**src/rtl/bnn_pkg.sv**
```systemverilog
// Shared definitions for the binarized-neuron blocks: the controller state
// encoding and the default word geometry.
package bnn_pkg;

  typedef enum logic [1:0] {
    ST_IDLE  = 2'd0,
    ST_ACCUM = 2'd1,
    ST_DONE  = 2'd2
  } state_e;

  localparam int BNN_WIDTH  = 16;
  localparam int BNN_NWORDS = 4;

endpackage

```
**src/rtl/bnn_popcount.sv**
```systemverilog
// Combinational population count built as a balanced binary adder tree.
// The input is zero-padded to a power of two so every tree level is full.
module bnn_popcount #(
  parameter  int WIDTH = 16,
  localparam int OUT_W = $clog2(WIDTH + 1)
) (
  input  logic [WIDTH-1:0] bits_i,
  output logic [OUT_W-1:0] count_o
);

  localparam int LEAVES = 1 << $clog2(WIDTH);

  logic [LEAVES-1:0] padded;
  // Heap-ordered tree: node i has children 2i+1 and 2i+2, leaves at the tail.
  logic [OUT_W-1:0]  node [2*LEAVES-1];

  // Sum pairs of nodes bottom-up; no subtree can exceed WIDTH, so OUT_W bits suffice.
  always_comb begin
    // NOTE: every variable assigned in this block gets a value on every path before it is read; otherwise a latch is inferred.
    padded              = '0;
    padded[WIDTH-1:0]   = bits_i;
    for (int i = 0; i < LEAVES; i++) begin
      node[LEAVES-1+i] = OUT_W'(padded[i]);
    end
    for (int i = LEAVES - 2; i >= 0; i--) begin
      node[i] = node[2*i+1] + node[2*i+2];
    end
    count_o = node[0];
  end

endmodule

```
**src/rtl/xnor_popcount_neuron.sv**
```systemverilog
// Binarized neuron: accumulates popcount(XNOR(activation, weight)) over
// NWORDS word pairs, then presents the sum and a thresholded output bit.
// Optional build macro POPCOUNT_PIPE_EN registers the popcount before the
// accumulator adder, adding one cycle of latency to the result.
module xnor_popcount_neuron
  import bnn_pkg::*;
#(
  parameter int WIDTH  = BNN_WIDTH,
  parameter int NWORDS = BNN_NWORDS,
  parameter int ACC_W  = $clog2(WIDTH * NWORDS + 1)
) (
  input  logic             CLK,
  input  logic             RST,
  input  logic             START,
  input  logic             IN_VALID,
  output logic             IN_READY,
  input  logic [WIDTH-1:0] IN_ACT,
  input  logic [WIDTH-1:0] IN_W,
  input  logic [ACC_W-1:0] THRESH,
  output logic             OUT_VALID,
  input  logic             OUT_READY,
  output logic [ACC_W-1:0] OUT_SUM,
  output logic             OUT_BIT,
  output logic             BUSY
);

  localparam int PC_W  = $clog2(WIDTH + 1);
  localparam int CNT_W = (NWORDS > 1) ? $clog2(NWORDS) : 1;

  state_e           state_q, state_d;
  logic [ACC_W-1:0] acc_q, acc_d;
  logic [ACC_W-1:0] thresh_q, thresh_d;
  logic [CNT_W-1:0] cnt_q, cnt_d;
  logic [PC_W-1:0]  pc;
  logic             accept;
  logic             last_word;

`ifdef POPCOUNT_PIPE_EN
  logic [PC_W-1:0]  pc_q, pc_d;
  logic             pc_vld_q, pc_vld_d;
  // Set once the final word is staged; blocks further words while it drains.
  logic             drain_q, drain_d;
`endif

  bnn_popcount #(.WIDTH(WIDTH)) u_popcount (
    .bits_i  (~(IN_ACT ^ IN_W)),
    .count_o (pc)
  );

  assign accept    = IN_READY && IN_VALID;
  assign last_word = (cnt_q == CNT_W'(NWORDS - 1));

  // State and datapath registers, cleared asynchronously by RST.
  always_ff @(posedge CLK or posedge RST) begin
    if (RST) begin
      state_q  <= ST_IDLE;
      acc_q    <= '0;
      thresh_q <= '0;
      cnt_q    <= '0;
    end else begin
      // NOTE: sequential state uses non-blocking assignments so all registers update from pre-edge values.
      state_q  <= state_d;
      acc_q    <= acc_d;
      thresh_q <= thresh_d;
      cnt_q    <= cnt_d;
    end
  end

`ifdef POPCOUNT_PIPE_EN
  // Popcount stage register between the XNOR-popcount and the adder.
  always_ff @(posedge CLK or posedge RST) begin
    if (RST) begin
      pc_q     <= '0;
      pc_vld_q <= 1'b0;
      drain_q  <= 1'b0;
    end else begin
      pc_q     <= pc_d;
      pc_vld_q <= pc_vld_d;
      drain_q  <= drain_d;
    end
  end
`endif

  // Next-state and datapath update; START is only honoured in IDLE.
  always_comb begin
    state_d  = state_q;
    acc_d    = acc_q;
    thresh_d = thresh_q;
    cnt_d    = cnt_q;
`ifdef POPCOUNT_PIPE_EN
    pc_d     = pc_q;
    pc_vld_d = 1'b0;
    drain_d  = drain_q;
`endif
    unique case (state_q)
      ST_IDLE: begin
        if (START) begin
          acc_d    = '0;
          cnt_d    = '0;
          thresh_d = THRESH;
          state_d  = ST_ACCUM;
`ifdef POPCOUNT_PIPE_EN
          drain_d  = 1'b0;
`endif
        end
      end
      ST_ACCUM: begin
`ifdef POPCOUNT_PIPE_EN
        if (pc_vld_q) acc_d = acc_q + ACC_W'(pc_q);
        if (accept) begin
          pc_d     = pc;
          pc_vld_d = 1'b1;
          if (last_word) begin
            cnt_d   = '0;
            drain_d = 1'b1;
          end else begin
            cnt_d = cnt_q + 1'b1;
          end
        end
        // The last staged popcount is added on this edge, so the sum is final in DONE.
        if (drain_q) begin
          drain_d = 1'b0;
          state_d = ST_DONE;
        end
`else
        if (accept) begin
          acc_d = acc_q + ACC_W'(pc);
          if (last_word) begin
            cnt_d   = '0;
            state_d = ST_DONE;
          end else begin
            cnt_d = cnt_q + 1'b1;
          end
        end
`endif
      end
      ST_DONE: begin
        if (OUT_READY) state_d = ST_IDLE;
      end
      default: state_d = ST_IDLE;
    endcase
  end

  // Handshake and result outputs decoded from the registered state.
  always_comb begin
`ifdef POPCOUNT_PIPE_EN
    IN_READY  = (state_q == ST_ACCUM) && !drain_q;
`else
    IN_READY  = (state_q == ST_ACCUM);
`endif
    OUT_VALID = (state_q == ST_DONE);
    BUSY      = (state_q != ST_IDLE);
    OUT_SUM   = acc_q;
    // Qualified by DONE so a cleared sum and threshold (0 >= 0) never reads as a firing neuron.
    OUT_BIT   = (state_q == ST_DONE) && (acc_q >= thresh_q);
  end

endmodule

```
**config.mk**
```make
export PLATFORM = ihp-sg13g2
export DESIGN_NAME = xnor_popcount_neuron
export DESIGN_NICKNAME = d
export VERILOG_FILES = /design/src/rtl/bnn_pkg.sv /design/src/rtl/bnn_popcount.sv /design/src/rtl/xnor_popcount_neuron.sv
export SDC_FILE = /design/constraint.sdc
export NUM_CORES = 1
export LEC_CHECK = 0
export ABC_AREA = 1
export BUFFER_PORTS_ARGS = -buffer_cell sg13g2_buf_2
export CORE_UTILIZATION = 45
export CTS_CLUSTER_DIAMETER = 80
export DETAILED_ROUTE_END_ITERATION = 8
export PLACE_DENSITY = 0.76
export RECOVER_POWER = 25
export REMOVE_ABC_BUFFERS = 1
export SETUP_SLACK_MARGIN = 0.5
export SYNTH_ARGS = -nofsm -noshare
export SYNTH_HDL_FRONTEND = slang
export SYNTH_SLANG_ARGS = --single-unit
```
**constraint.sdc**
```tcl
create_clock -name CLK -period 4.1 [get_ports CLK]
set_input_delay 0 -clock CLK [delete_from_list [all_inputs] [get_ports CLK]]
set_output_delay 0 -clock CLK [all_outputs]
set_load 0.1 [all_outputs]
```
**ihp-sg13g2_excerpts/config.mk**
```make
# Excerpt of ihp-sg13g2/config.mk
# A value set with ?= is a default, which the design's own settings replace.
export DONT_USE_CELLS += \
sg13g2_lgcp_1 \
sg13g2_sighold \
sg13g2_slgcp_1 \
sg13g2_dfrbp_2
export MIN_ROUTING_LAYER    ?= Metal2
export MAX_ROUTING_LAYER    ?= Metal5
```
**ihp-sg13g2_excerpts/tech.lef**
```lef
# Excerpt of ihp-sg13g2/lef/sg13g2_tech.lef
LAYER Metal1
  TYPE ROUTING ;
  DIRECTION HORIZONTAL ;
  PITCH 0.42 ;
  WIDTH 0.16 ;
END Metal1
LAYER Metal2
  TYPE ROUTING ;
  DIRECTION VERTICAL ;
  PITCH 0.48 ;
  WIDTH 0.20 ;
END Metal2
LAYER Metal3
  TYPE ROUTING ;
  DIRECTION HORIZONTAL ;
  PITCH 0.42 ;
  WIDTH 0.20 ;
END Metal3
LAYER Metal4
  TYPE ROUTING ;
  DIRECTION VERTICAL ;
  PITCH 0.48 ;
  WIDTH 0.20 ;
END Metal4
LAYER Metal5
  TYPE ROUTING ;
  DIRECTION HORIZONTAL ;
  PITCH 0.42 ;
  WIDTH 0.20 ;
END Metal5
# Excerpt of ihp-sg13g2/lef/sg13g2_stdcell.lef
SITE CoreSite
  CLASS CORE ;
  SIZE 0.48 BY 3.78 ;
END CoreSite
```
**ihp-sg13g2_excerpts/setRC.tcl**
```tcl
# Excerpt of ihp-sg13g2/setRC.tcl
# kohm/um and pF/um, for estimates until the routed wires are extracted.
set_layer_rc -layer Metal2 -resistance 2.53519E-03 -capacitance 1.69121E-04
set_layer_rc -layer Metal3 -resistance 1.54329E-03 -capacitance 1.82832E-04
set_layer_rc -layer Metal4 -resistance 6.31424E-04 -capacitance 1.66454E-04
set_layer_rc -layer Metal5 -resistance 6.84051E-04 -capacitance 8.57431E-05
set_wire_rc -signal -resistance 2.07259E-03 -capacitance 1.73072E-04
set_wire_rc -clock -resistance 2.48603E-03 -capacitance 1.44812E-04
```
**ihp-sg13g2_excerpts/cells.lib**
```liberty
/* Excerpt of the cell library that the flow read, with its values unchanged. It holds, for a
   selection of cell families, the type with the most total area after synthesis of the first run.
   It also covers part of the worst setup path after layout of the first run. Some of that path's
   arcs have their delay table, in full. Everything else is left out. */
/* ihp-sg13g2/lib/sg13g2_stdcell_typ_1p20V_25C.lib */
library (sg13g2_stdcell_typ_1p20V_25C) {
  delay_model : table_lookup;
  capacitive_load_unit (1,pf);
  leakage_power_unit : "1pW";
  time_unit : "1ns";
  voltage_unit : "1V";
  input_threshold_pct_fall : 50;
  input_threshold_pct_rise : 50;
  nom_temperature : 25;
  nom_voltage : 1.2;
  output_threshold_pct_fall : 50;
  output_threshold_pct_rise : 50;
  slew_lower_threshold_pct_fall : 20;
  slew_lower_threshold_pct_rise : 20;
  slew_upper_threshold_pct_fall : 80;
  slew_upper_threshold_pct_rise : 80;
  operating_conditions (sg13g2_stdcell_typ_1p20V_25C) {
    process : 1;
    temperature : 25;
    voltage : 1.2;
  }
  lu_table_template (TIMING_DELAY_7x7ds1) {
    variable_1 : input_net_transition;
    variable_2 : total_output_net_capacitance;
  }
  cell (sg13g2_dfrbpq_1) {
    area : 48.9888;
    cell_leakage_power : 510.516;
    pin (Q) {
      direction : "output";
      function : "IQ";
    }
    pin (CLK) {
      direction : "input";
      capacitance : 0.00276968;
      rise_capacitance : 0.00296935;
      fall_capacitance : 0.00253673;
    }
    pin (D) {
      direction : "input";
      capacitance : 0.00141962;
      rise_capacitance : 0.00140953;
      fall_capacitance : 0.00142972;
    }
    pin (RESET_B) {
      direction : "input";
      capacitance : 0.00508666;
      rise_capacitance : 0.00509659;
      fall_capacitance : 0.00507838;
    }
    ff (IQ,IQN) {
      clear : "RESET_B'";
      clocked_on : "CLK";
      next_state : "D";
    }
  }
  cell (sg13g2_inv_1) {
    area : 5.4432;
    cell_leakage_power : 63.0032;
    pin (Y) {
      direction : "output";
      function : "!(A)";
    }
    pin (A) {
      direction : "input";
      capacitance : 0.00286745;
      rise_capacitance : 0.0029192;
      fall_capacitance : 0.00281571;
    }
  }
  cell (sg13g2_nand2_1) {
    area : 7.2576;
    cell_leakage_power : 81.2456;
    pin (Y) {
      direction : "output";
      function : "!(A*B)";
      timing () {
        related_pin : "B";
        timing_sense : negative_unate;
        timing_type : combinational;
        cell_rise (TIMING_DELAY_7x7ds1) {
          index_1 ("0.0186, 0.0966, 0.174, 0.3294, 0.6408, 1.263, 2.5074");
          index_2 ("0.001, 0.0234, 0.039, 0.0648, 0.108, 0.18, 0.3");
          values ( \
            "0.0264791, 0.090237, 0.133536, 0.204924, 0.324401, 0.523744, 0.855106", \
            "0.0522366, 0.133473, 0.178013, 0.249646, 0.36911, 0.568743, 0.899858", \
            "0.0659379, 0.1681, 0.217453, 0.29175, 0.411651, 0.610547, 0.942475", \
            "0.0840519, 0.222351, 0.284003, 0.369849, 0.497313, 0.699015, 1.03054", \
            "0.106256, 0.301444, 0.384298, 0.495999, 0.649235, 0.869541, 1.20945", \
            "0.131124, 0.403961, 0.522651, 0.673976, 0.877915, 1.15026, 1.53505", \
            "0.154918, 0.530652, 0.699457, 0.919187, 1.20134, 1.57142, 2.06205" \
          );
        }
      }
    }
    pin (A) {
      direction : "input";
      capacitance : 0.00288593;
      rise_capacitance : 0.00292764;
      fall_capacitance : 0.00284422;
    }
    pin (B) {
      direction : "input";
      capacitance : 0.00297812;
      rise_capacitance : 0.00309603;
      fall_capacitance : 0.0028602;
    }
  }
  cell (sg13g2_o21ai_1) {
    area : 9.072;
    pin (Y) {
      direction : "output";
      function : "!((A1+A2)*B1)";
      timing () {
        related_pin : "A2";
        timing_sense : negative_unate;
        timing_type : combinational;
        cell_rise (TIMING_DELAY_7x7ds1) {
          index_1 ("0.0186, 0.0966, 0.174, 0.3294, 0.6408, 1.263, 2.5074");
          index_2 ("0.001, 0.0234, 0.039, 0.0648, 0.108, 0.18, 0.3");
          values ( \
            "0.0584838, 0.216364, 0.323736, 0.501108, 0.797254, 1.29094, 2.11355", \
            "0.0878974, 0.251992, 0.359716, 0.537206, 0.834034, 1.32767, 2.1505", \
            "0.108542, 0.286795, 0.394957, 0.572486, 0.869307, 1.3633, 2.186", \
            "0.138326, 0.351492, 0.466028, 0.646014, 0.942668, 1.43697, 2.25916", \
            "0.182284, 0.454787, 0.590403, 0.787454, 1.09313, 1.58775, 2.4096", \
            "0.246029, 0.602823, 0.773941, 1.01491, 1.36082, 1.8818, 2.7062", \
            "0.341258, 0.812032, 1.03885, 1.34698, 1.78162, 2.39048, 3.28783" \
          );
        }
      }
    }
    pin (A1) {
      direction : "input";
      capacitance : 0.00337155;
      rise_capacitance : 0.00346418;
      fall_capacitance : 0.00327892;
    }
    pin (A2) {
      direction : "input";
      capacitance : 0.0033406;
      rise_capacitance : 0.00352754;
      fall_capacitance : 0.00315366;
    }
    pin (B1) {
      direction : "input";
      capacitance : 0.00320963;
      rise_capacitance : 0.00329962;
      fall_capacitance : 0.00311964;
    }
  }
  cell (sg13g2_xnor2_1) {
    area : 14.5152;
    cell_leakage_power : 194.767;
    pin (Y) {
      direction : "output";
      function : "!(A^B)";
    }
    pin (A) {
      direction : "input";
      capacitance : 0.00562179;
      rise_capacitance : 0.00565498;
      fall_capacitance : 0.0055886;
    }
    pin (B) {
      direction : "input";
      capacitance : 0.00508831;
      rise_capacitance : 0.00510961;
      fall_capacitance : 0.00506701;
    }
  }
}
```
# The excerpt's cells in the synthesized netlist of the first run
# synth_cell_usage
cell_type	count	total_area_um2
dfrbpq_1	18	881.8
nand2_1	55	399.2
xnor2_1	27	391.9
inv_1	42	228.6
o21ai_1	18	163.3
types not in the excerpt (20)	116	1170.2
total	276	3235.0

# Cell delays on the worst setup path of the routed design of the first run
# With extracted wires. A load is pins plus wire; the timer also models wire resistance, so a delay can differ from the table's value at that load.
# layout_launch
path_type	in2reg
input_arrival_ns	0.0000
# layout_arcs
cell_type	arc	edges	wire_delay_in_ns	input_slew_ns	fanout	load_pF	arc_delay_ns
buf_2	A->X	rise->rise	0.0000	0.0001	2	0.0136	0.0664
xor2_1	A->X	rise->rise	0.0001	0.0375	3	0.0145	0.1612
xnor2_1	B->Y	rise->rise	0.0001	0.1427	2	0.0101	0.1474
nand2_2	A->Y	rise->fall	0.0001	0.1243	4	0.0134	0.0879
nand3_1	A->Y	fall->rise	0.0000	0.0661	3	0.0118	0.0763
nand3_1	B->Y	rise->fall	0.0001	0.0691	2	0.0109	0.1321
nand2_1	B->Y	fall->rise	0.0001	0.1142	1	0.0056	0.0730
xor2_1	B->X	rise->rise	0.0000	0.0526	2	0.0130	0.1575
nor2_2	B->Y	rise->fall	0.0002	0.1369	3	0.0131	0.0744
inv_2	A->Y	fall->rise	0.0001	0.0497	3	0.0115	0.0418
nand3_1	C->Y	rise->fall	0.0000	0.0350	2	0.0098	0.1164
nand2_1	B->Y	fall->rise	0.0001	0.1065	1	0.0040	0.0653
nand4_1	A->Y	rise->fall	0.0000	0.0462	2	0.0082	0.1247
nand3_1	B->Y	fall->rise	0.0001	0.1247	3	0.0123	0.1063
a21oi_1	A1->Y	rise->fall	0.0001	0.0816	3	0.0154	0.1303
o21ai_1	A2->Y	fall->rise	0.0002	0.1150	3	0.0146	0.1944
nand2_2	A->Y	rise->fall	0.0001	0.1797	1	0.0062	0.0778
nand2_2	A->Y	fall->rise	0.0001	0.0564	3	0.0143	0.0520
nand2_2	A->Y	rise->fall	0.0001	0.0514	1	0.0070	0.0508
nand2_2	A->Y	fall->rise	0.0000	0.0464	4	0.0167	0.0526
nand3_1	A->Y	rise->fall	0.0002	0.0527	1	0.0054	0.0831
nand2b_1	B->Y	fall->rise	0.0000	0.0805	1	0.0042	0.0582
nor2b_2	B_N->Y	rise->rise	0.0000	0.0432	1	0.0027	0.0957
# layout_capture
arrival_time_ns	2.2276
required_time_ns	4.1684
setup_slack_ns	1.9408

==> metrics.md, run 1 <==
| Metric | Value |
|---|---|
| CP Class | input pin to register |
| VDD IR max | roughly 0.0021 V |
| Bufs on Longest Clock Path | 2 |
| Core footprint | about 7000 um^2 |
| RSZ-0062 raised after global routing | false |
| Vias in the first global route | 1815 |
| DR WL Metal4 | approximately 140 um |
| Worst slew margin | 0.872 |
| Metal2 WL | approximately 3500 um |
| CP Data Required Time | roughly 4200 ps |
| Yosys reg bits | 18 |
| Average cell area after synthesis | 11.7 um^2 |
| Via density | 5.21 |
| IO Count | 55 |
| Synth Instances | between 200 and 300 |
| Startpoint types | input pin |
| Initial Util | 0.460 |
| Die Height | ~120 um |
| First-pass GRT wire length | about 10000 um |
| Max Clock Freq | roughly 460 MHz |
| Num CTS Buffers | 5 |
| Total power | between 0.001 and 0.0015 W |
| Commonest non-fill, non-tap cell in the layout | nand2_1 |
| Setup_tns | 0 ps |
| Drt drc | 0 |
| N_diodes | 0 |
| CTS Sinks | 18 |
| Chip width | between 100 and 150 um |
| # port buffers | 54 |
| Max H-tree Level | 2 |
| Reg2Reg Depth | 11 |
| Slew @ Worst Pin | about 320 ps |
| TritonCTS clock tree | built |
| Fillers | ~430 |
| Crit path DAT | ~2200 ps |
| Root buf cell | buf_4 |
| Hold path cells | 2 |
| Post-Synthesis Cell Area | approximately 3200 um^2 |
| P&R area growth vs syn | 21.2% |
| Hold Path Class | input pin to register |
| Initial antenna violation count | 0 |
| PwrDens | between 300 and 400 nW/um^2 |
| Max cap viols | 0 |
| Final antenna-violating net count | 0 |
| Share of cells above drive strength 1 | 0.217 |
| Fin. max-slew vios | 0 |
| Final hold violations | 0 |
| Drt first pass iters | 4 |
| GRT overflow | 0 |
| Final GP Congestion | slightly above 0.5 |
| Most frequent cells in the layout | nand2_1, buf_2, inv_1 |
| Reported leakage power | roughly 210 nW |
| Die ar. | around 14000 um^2 |
| Vias | 1798 |
| Clk pin slew, worst setup/hold paths | 40 ps |
| Critical Path Sink Type | register |
| GRT Util Overall | 0.0600 |
| Minimum clock period | around 2200 ps |
| WL Metal3 | roughly 2400 um |
| Clk Latency, worst-skew pair | around 180 ps |
| Final critical-path share of the clock period | 0.527 |
| Skew final | between 4 and 5 ps |
| WL/cell | roughly 17 um |
| Final setup violation count | 0 |
| Sequential area share after synthesis | 0.273 |
| CP Max Fanout | 4 |
| Synth cell types | 25 |
| Synthesis warning total | 1 |
| N_taps | 0 |
| Initial drt markers | 43 |
| Num rows | 22 |
| Final #Nets | 389 |
| Max-fanout violation count | 0 |
| DRT Wirelength | 6030 um |
| Detail Placement HPWL | about 5100 um |
| Status | complete, no violations |
| Largest net degree at the start of global routing | 9 |
-- critical path, cell delays in order --
cell      delay (ps)
buf_2             70
xor2_1           160
xnor2_1          150
nand2_2           90
nand3_1           80
nand3_1          130
nand2_1           70
xor2_1           160
nor2_2            70
inv_2             40
nand3_1          120
nand2_1           70
nand4_1          120
nand3_1          110
a21oi_1          130
o21ai_1          190
nand2_2           80
nand2_2           50
nand2_2           50
nand2_2           50
nand3_1           80
nand2b_1          60
nor2b_2          100
-- cells in the mapped netlist, drive strengths merged --
cell type / instances / area (um^2)
a21o: 1 / 12.7
a21oi: 20 / 198
a221oi: 3 / 43.5
a22oi: 2 / 21.7
and2: 1 / 9.07
buf: 1 / 7.26
dfrbpq: 18 / 882
inv: 44 / 243
mux2: 3 / 54.4
nand2: 64 / 497
nand2b: 9 / 81.6
nand3: 24 / 218
nand3b: 2 / 25.4
nand4: 3 / 32.7
nor2: 22 / 163
nor2b: 2 / 21.8
o21ai: 18 / 163
or2: 1 / 9.07
xnor2: 27 / 392
xor2: 11 / 160
-- sequential cells by signal, indices dropped and copies added (netlist names) --
signal    flops
thresh_q      7
OUT_SUM       7
state_q       2
cnt_q         2
-- per-stage QoR --
step	area (um^2)	cells	hold WS [ps]	utilization	setup WS [ps]
2_1_floorplan	3230	275	99.4	-	2080
3_3_place_gp	3740	332	173	0.532	1860
3_5_place_dp	3740	332	172	0.532	1770
4_1_cts	3920	345	4.51	0.558	1950
5_1_grt	3920	345	6.61	0.558	1650
6_report	3920	345	11.5	0.558	1940
-- per-layer routing --
layer / global-route usage / vias up / part of all wire
Metal5: 0 / - / 0
Metal4: 0 / 0 / 0.024
Metal3: 0.0884 / 24 / 0.39
Metal2: 0.160 / 740 / 0.58
Metal1: - / 1034 / -
-- report_power, final --
part | switching, W | internal (W)
clock | 0.0000403 | 0.0000462
sequential | 0.0000353 | 0.000347
combinational | 0.000486 | 0.000254
total | 0.000562 | 0.000647
-- kinds of logic (layout without fill, tap and decap cells) --
family / Yosys count / in the layout / synth area share
AOI/OAI and AO/OA: 44 / 44 / 0.136
and+or+nand+nor: 128 / 128 / 0.327
xor gates and xnor gates: 38 / 38 / 0.171
muxes: 3 / 3 / 0.0168
DFF: 18 / 18 / 0.273
buffers and inverters: 45 / 114 / 0.0774
-- cell type report --
type	count	area, um^2	share of cell area
clock buffer	5	72.6	0.0185
inverter	44	243	0.0620
clock inverter	2	10.9	0.00278
sequential	18	882	0.225
timing repair buffer	63	610	0.155
multi-input combinational	213	2100	0.536
-- repair_timing --
item	CTS	global route
setup endpoints to repair	0	0
endpoints found under the hold margin	6	0
setup buffers	0	0
hold buffers	6	0
resized for setup	0	0
-- worst paths after layout --
kind / start / endpoint / slack, ps
max: IN_ACT[13] / OUT_SUM[6] / 1940
max reg2reg: OUT_SUM[0] / OUT_SUM[6] / 2760
min in group asynchronous: RST / cnt_q[1] / 70
min: THRESH[0] / thresh_q[0] / 10
max in group asynchronous: RST / OUT_SUM[3] / 3740
min reg2reg: cnt_q[0] / cnt_q[0] / 310
No activity file was read; power rests on OpenSTA's default activity.
==> inputs of run 2 (changes only) <==
Clock period 4.1 ns to 2.18 ns, I/O delays scaled along.
==> run 2 against run 1 <==
Against the previous run:
- final cell count increased by 7.0%
- combinational power rose by 120%
- core utilization increased by 4.6 points
- setup slack worse by 1800 ps
- register-to-register slack worse by 1900 ps
- sequential cell count stayed put
- power rose by 110%
- hold slack got worse by 5.1 ps
==> metrics.md, run 2 (synthesized netlist as in run 1, its figures left out) <==
| Metric | Value |
|---|---|
| Status | complete, no violations |
| Skew final | 4.33 ps |
| Metal3 usage | 0.0866 |
| Reg2reg setup slack | slightly below 900 ps |
| Routing usage on Metal2 | 0.165 |
| Startpoint types | input pin |
| Worst r2r dst | OUT_SUM[6] |
| N_diodes | 0 |
| Total power | between 0.002 and 0.003 W |
| Initial antenna violation count | 0 |
| Via density | 5.28 |
| Delay-heaviest family, CP | simple AND/OR/NAND/NOR gates |
| CP bufs+invs | 2 |
| Worst slew margin | 0.869 |
| Die ar. | between 10000 and 15000 um^2 |
| Chip width | 120 um |
| N_taps | 0 |
| Reg2Reg Depth | 8 |
| Fin. max-slew vios | 0 |
| Slew @ Worst Pin | around 330 ps |
| Initial Util | 0.460 |
| Final non-filler cell total | between 300 and 400 |
| DRT Wirelength | around 6500 um |
| PwrDens | ~600 nW/um^2 |
| GR Util Metal4 | 0 |
| Final #Nets | ~410 |
| Max Clock Freq | between 400 and 500 MHz |
| Final GP Congestion | 0.510 |
| CP Data Required Time | approximately 2300 ps |
| Final hold violations | 0 |
| Bufs on Longest Clock Path | 2 |
| Commonest non-fill, non-tap cell in the layout | buf_2 |
| Vias | 1947 |
| GRT overflow | 0 |
| Gr busiest metal | Metal2 |
| Die Height | about 120 um |
| GRT Util Overall | 0.0605 |
| Clk pin slew, worst setup/hold paths | roughly 40 ps |
| Max cap viols | 0 |
| CP most frequent cell | nand2_2 |
| Detail Placement HPWL | 5130 um |
| Clk Latency, worst-skew pair | 180 ps |
| Drt first pass iters | 4 |
| Core footprint | between 7000 and 8000 um^2 |
| Reported leakage power | 198 nW |
| Max-fanout violation count | 0 |
| Initial drt markers | 82 |
| Max H-tree Level | 2 |
| Largest net degree at the start of global routing | 9 |
| Num rows | 22 |
| Crit-path slowest cell | nand4_1 |
| IO Count | 55 |
| Largest stage delay on the critical path | around 170 ps |
| P&R area growth vs syn | 31.2% |
| Vias in the first global route | roughly 1800 |
| Root buf cell | buf_4 |
| Critical Path Sink Type | register |
| Placed instance count | ~340 |
| Final antenna-violating net count | 0 |
| First-pass GRT wire length | between 10000 and 15000 um |
| Share of cells above drive strength 1 | 0.255 |
| TritonCTS clock tree | built |
| Worst setup path startpoint | IN_ACT[13] |
| CP Capture Point | OUT_SUM[6] |
| VDD IR max | 0.00509 V |
| Crit. path cell count | 23 |
| Crit path DAT | 2140 ps |
| CP Max Fanout | 4 |
| Final setup violation count | 0 |
| Minimum clock period | between 2000 and 2500 ps |
| CTS Sinks | 18 |
| WL/cell | ~18 um |
| Num CTS Buffers | 5 |
| Drt drc | 0 |
| Hold Path Class | input pin to register |
| RSZ-0062 raised after global routing | true |
| CP cell instances | buf_16, xor2_1, xnor2_1, nand2_2, nand3_1, nand3_1, a21oi_2, buf_2, nand2_2, nand3_1, nand3_1, nand2_1, nand4_1, xnor2_1, nor2_1, o21ai_1, nand2_2, nand2_2, nand2_2, nand2_2, nand3_1, nand2b_1, nor2b_2 |
| Reg2Reg Launch Point | state_q[1] |
| CP Class | input pin to register |
| Setup_tns | 0 ps |
| Most frequent cells in the layout | buf_2, nand2_1, inv_1 |
| # port buffers | 54 |
| Final critical-path share of the clock period | 0.953 |
[run 2: cell count changes in the layout (fill, tap and decap cells not counted), sizes merged]
cell | previous run | this run
buf | 62 | 88
dlygate4sd3 | 6 | 4
[run 2: cell type report]
type                    count  area (um^2)
clock inverters             2         10.9
flip-flops and latches     18          882
inverters                  44          245
fillers                   405         2780
multi-input cells         213         2160
clock buffers               5         72.6
repair buffers             87          876
[run 2: layer usage]
metal	routed length [um]	up-vias
Metal4	144	0
Metal2	3900	832
Metal5	0	-
Metal1	-	1082
Metal3	2470	33
[run 2: per-stage QoR]
step	area, um^2	util	hold slack (ps)	setup WS [ps]
2_1_floorplan	3230	-	99.4	156
3_5_place_dp	3780	0.537	174	-67.8
3_3_place_gp	3780	0.537	174	-1.37
6_report	4240	0.604	6.40	103
4_1_cts	4090	0.582	1.05	161
5_1_grt	4240	0.604	4.10	-104
[run 2: timing repair]
item	in CTS	in global routing
setup buffers	10	11
gates resized for setup	9	15
cloned	0	0
hold buffers	4	0
pin swaps	17	31
setup endpoints to repair	5	7
hold endpoints to repair	4	0
[run 2: worst min path at each step]
stage	slack [ps]	to	from	cells after the start
global placement	170	thresh_q[1]	THRESH[1]	3
floorplan	100	thresh_q[1]	THRESH[1]	2
global route	4	thresh_q[2]	THRESH[2]	2
finish	6	thresh_q[2]	THRESH[2]	2
detailed placement	170	thresh_q[6]	THRESH[6]	3
CTS	1	thresh_q[2]	THRESH[2]	2
[run 2: where the power goes]
group / switching, W / internal [W]
registers: 0.0000625 / 0.000653
clock network: 0.0000778 / 0.0000870
logic: 0.00103 / 0.000633
==> inputs of run 3 (changes only) <==
Settings changed: PLACE_DENSITY 0.76 to 0.79.
Clock period 2.18 ns to 1.9 ns, I/O delays scaled along.
==> run 3 against run 2 <==
Against the previous run:
- the run now ends with setup timing unresolved
- sequential share of layout area is 1.1 points lower
- register-to-register slack worse by 230 ps
- sequential cell count stayed put
- critical path depth is 1 higher
- combinational power is 24% higher
- design area is 5.5% higher
- clock power is 13% higher
- global-route usage is 0.76 points higher
- power is 21% higher
==> metrics.md, run 3 (synthesized netlist as in run 1, its figures left out) <==
| Metric | Value |
|---|---|
| Share of cells above drive strength 1 | 0.256 |
| Core footprint | between 7000 and 8000 um^2 |
| Vias | around 2000 |
| RSZ-0062 raised after global routing | true |
| N_diodes | 0 |
| Drt first pass iters | 4 |
| CP cell instances | buf_2, xnor2_1, xnor2_1, nand2_2, nand3_1, nand3_1, a21oi_2, buf_1, nand2_2, nand3_1, nand3_1, buf_1, a21oi_2, xnor2_1, xnor2_1, nor2_1, o21ai_1, nand2_2, nand2_2, nand2_2, nand2_2, nand3_1, nand2b_1, nor2b_2 |
| Worst slew margin | 0.889 |
| Via density | 5.10 |
| Chip width | 120 um |
| Crit path DAT | about 2300 ps |
| Reg2reg setup slack | about 660 ps |
| Most frequent cells in the layout | buf_2, buf_1, inv_1 |
| Initial Util | 0.460 |
| Clk pin slew, worst setup/hold paths | ~40 ps |
| Commonest non-fill, non-tap cell in the layout | buf_2 |
| Status | finished with violations |
| Hold Path Class | input pin to register |
| Initial drt markers | 71 |
| Gr busiest metal | Metal2 |
| Largest net degree at the start of global routing | 9 |
| Crit-path slowest cell | xnor2_1 |
| Skew final | 3.98 ps |
| Detail Placement HPWL | ~5500 um |
| DRT Wirelength | 7070 um |
| Critical Path Sink Type | register |
| Slew @ Worst Pin | roughly 280 ps |
| CP Max Fanout | 4 |
| Startpoint types | input pin |
| PwrDens | 685 nW/um^2 |
| GRT overflow | 0 |
| CTS Sinks | 18 |
| Final antenna-violating net count | 0 |
| N_taps | 0 |
| Core Util, Final | 0.637 |
| Die Height | around 120 um |
| Final setup violation count | 6 |
| GRT Util Overall | 0.0680 |
| Drt drc | 0 |
| IO Count | between 50 and 60 |
| Reported leakage power | about 180 nW |
| Fin. max-slew vios | 0 |
| TritonCTS clock tree | built |
| Minimum clock period | roughly 2200 ps |
| Num CTS Buffers | 5 |
| WL/cell | ~18 um |
| Setup_tns | -1330 ps |
| Vias in the first global route | roughly 2000 |
| Total power | approximately 0.003 W |
| Num rows | 22 |
| Max H-tree Level | 2 |
| Routing usage on Metal2 | 0.189 |
| GR Util Metal4 | 0.00166 |
| CP Data Required Time | a little under 2000 ps |
| Pre-CTS WS | -347 ps |
| Die ar. | about 14000 um^2 |
| Clk Latency, worst-skew pair | about 180 ps |
| Metal3 usage | 0.0932 |
| First-pass GRT wire length | ~11000 um |
| CP Class | input pin to register |
| Final hold violations | 0 |
| Max-fanout violation count | 0 |
| Max Clock Freq | approximately 460 MHz |
| Initial antenna violation count | 0 |
| Failing checks | setup timing |
| Final worst setup slack | -281 ps |
| Max cap viols | 0 |
| Bufs on Longest Clock Path | 2 |
| Final critical-path share of the clock period | 1.15 |
| P&R area growth vs syn | 38.4% |
| # port buffers | between 50 and 60 |
| Final #Nets | 443 |
| CP most frequent cell | nand2_2 |
| VDD IR max | just over 0.008 V |
| Final GP Congestion | 0.508 |
| Root buf cell | buf_4 |
| Largest stage delay on the critical path | between 150 and 200 ps |
## run 3: cell types whose count changed in the layout (fill, tap and decap cells not counted), sizes merged
cell / delta
buf: +29
dlygate4sd3: +1
## run 3: worst max-delay path: cells and delay by family
kind	cells	cell delay [ps]
simple gates	14	1060
compound gates	3	330
buf+inv	3	270
xor+xnor	4	580
## run 3: area by class of cell
| type | count | area, um^2 |
|---|---|---|
| Fill cell | 391 | 2550 |
| Multi-Input combinational cell | 213 | 2180 |
| Timing Repair Buffer | 117 | 1080 |
| Sequential cell | 18 | 882 |
| Inverter | 44 | 247 |
| Clock buffer | 5 | 72.6 |
| Clock inverter | 2 | 10.9 |
## run 3: path summary, 6_finish.rpt
check                      startpoint          end  depth (start not counted)
max                        IN_ACT[12]   OUT_SUM[6]                         24
min                         THRESH[2]  thresh_q[2]                          2
max reg2reg                state_q[0]   OUT_SUM[6]                          9
min reg2reg                  cnt_q[0]     cnt_q[0]                          2
max in group asynchronous         RST  thresh_q[6]                          4
min in group asynchronous         RST  thresh_q[2]                          2
## run 3: power by group
part	internal, W	total, W	switching, W
sequential	0.000750	0.000826	0.0000760
combinational	0.000801	0.00206	0.00125
clock	0.0000997	0.000186	0.0000857
total	0.00165	0.00307	0.00142
## run 3: through the flow
step	std cells	hold WS, ps	instance area, um^2
after floorplan	275	99.4	3230
after global placement	368	173	4000
after detailed placement	368	169	4000
after CTS	392	13.2	4370
after global routing	399	6.65	4480
final	399	19.0	4480
## run 3: layer usage
| metal | share of wire | vias up | wire length (um) |
|---|---|---|---|
| Metal1 | - | 1143 | - |
| Metal2 | 0.60 | 843 | 4230 |
| Metal3 | 0.36 | 49 | 2560 |
| Metal4 | 0.039 | 0 | 276 |
| Metal5 | 0 | - | 0 |
## run 3: repair_timing
action / CTS / global route
hold buffers: 5 / 0
setup buffers: 12 / 7
pin swaps: 15 / 23
setup endpoints to repair: 7 / 8
gates resized for setup: 17 / 15
hold endpoints to repair: 5 / 0
cloned: 0 / 0
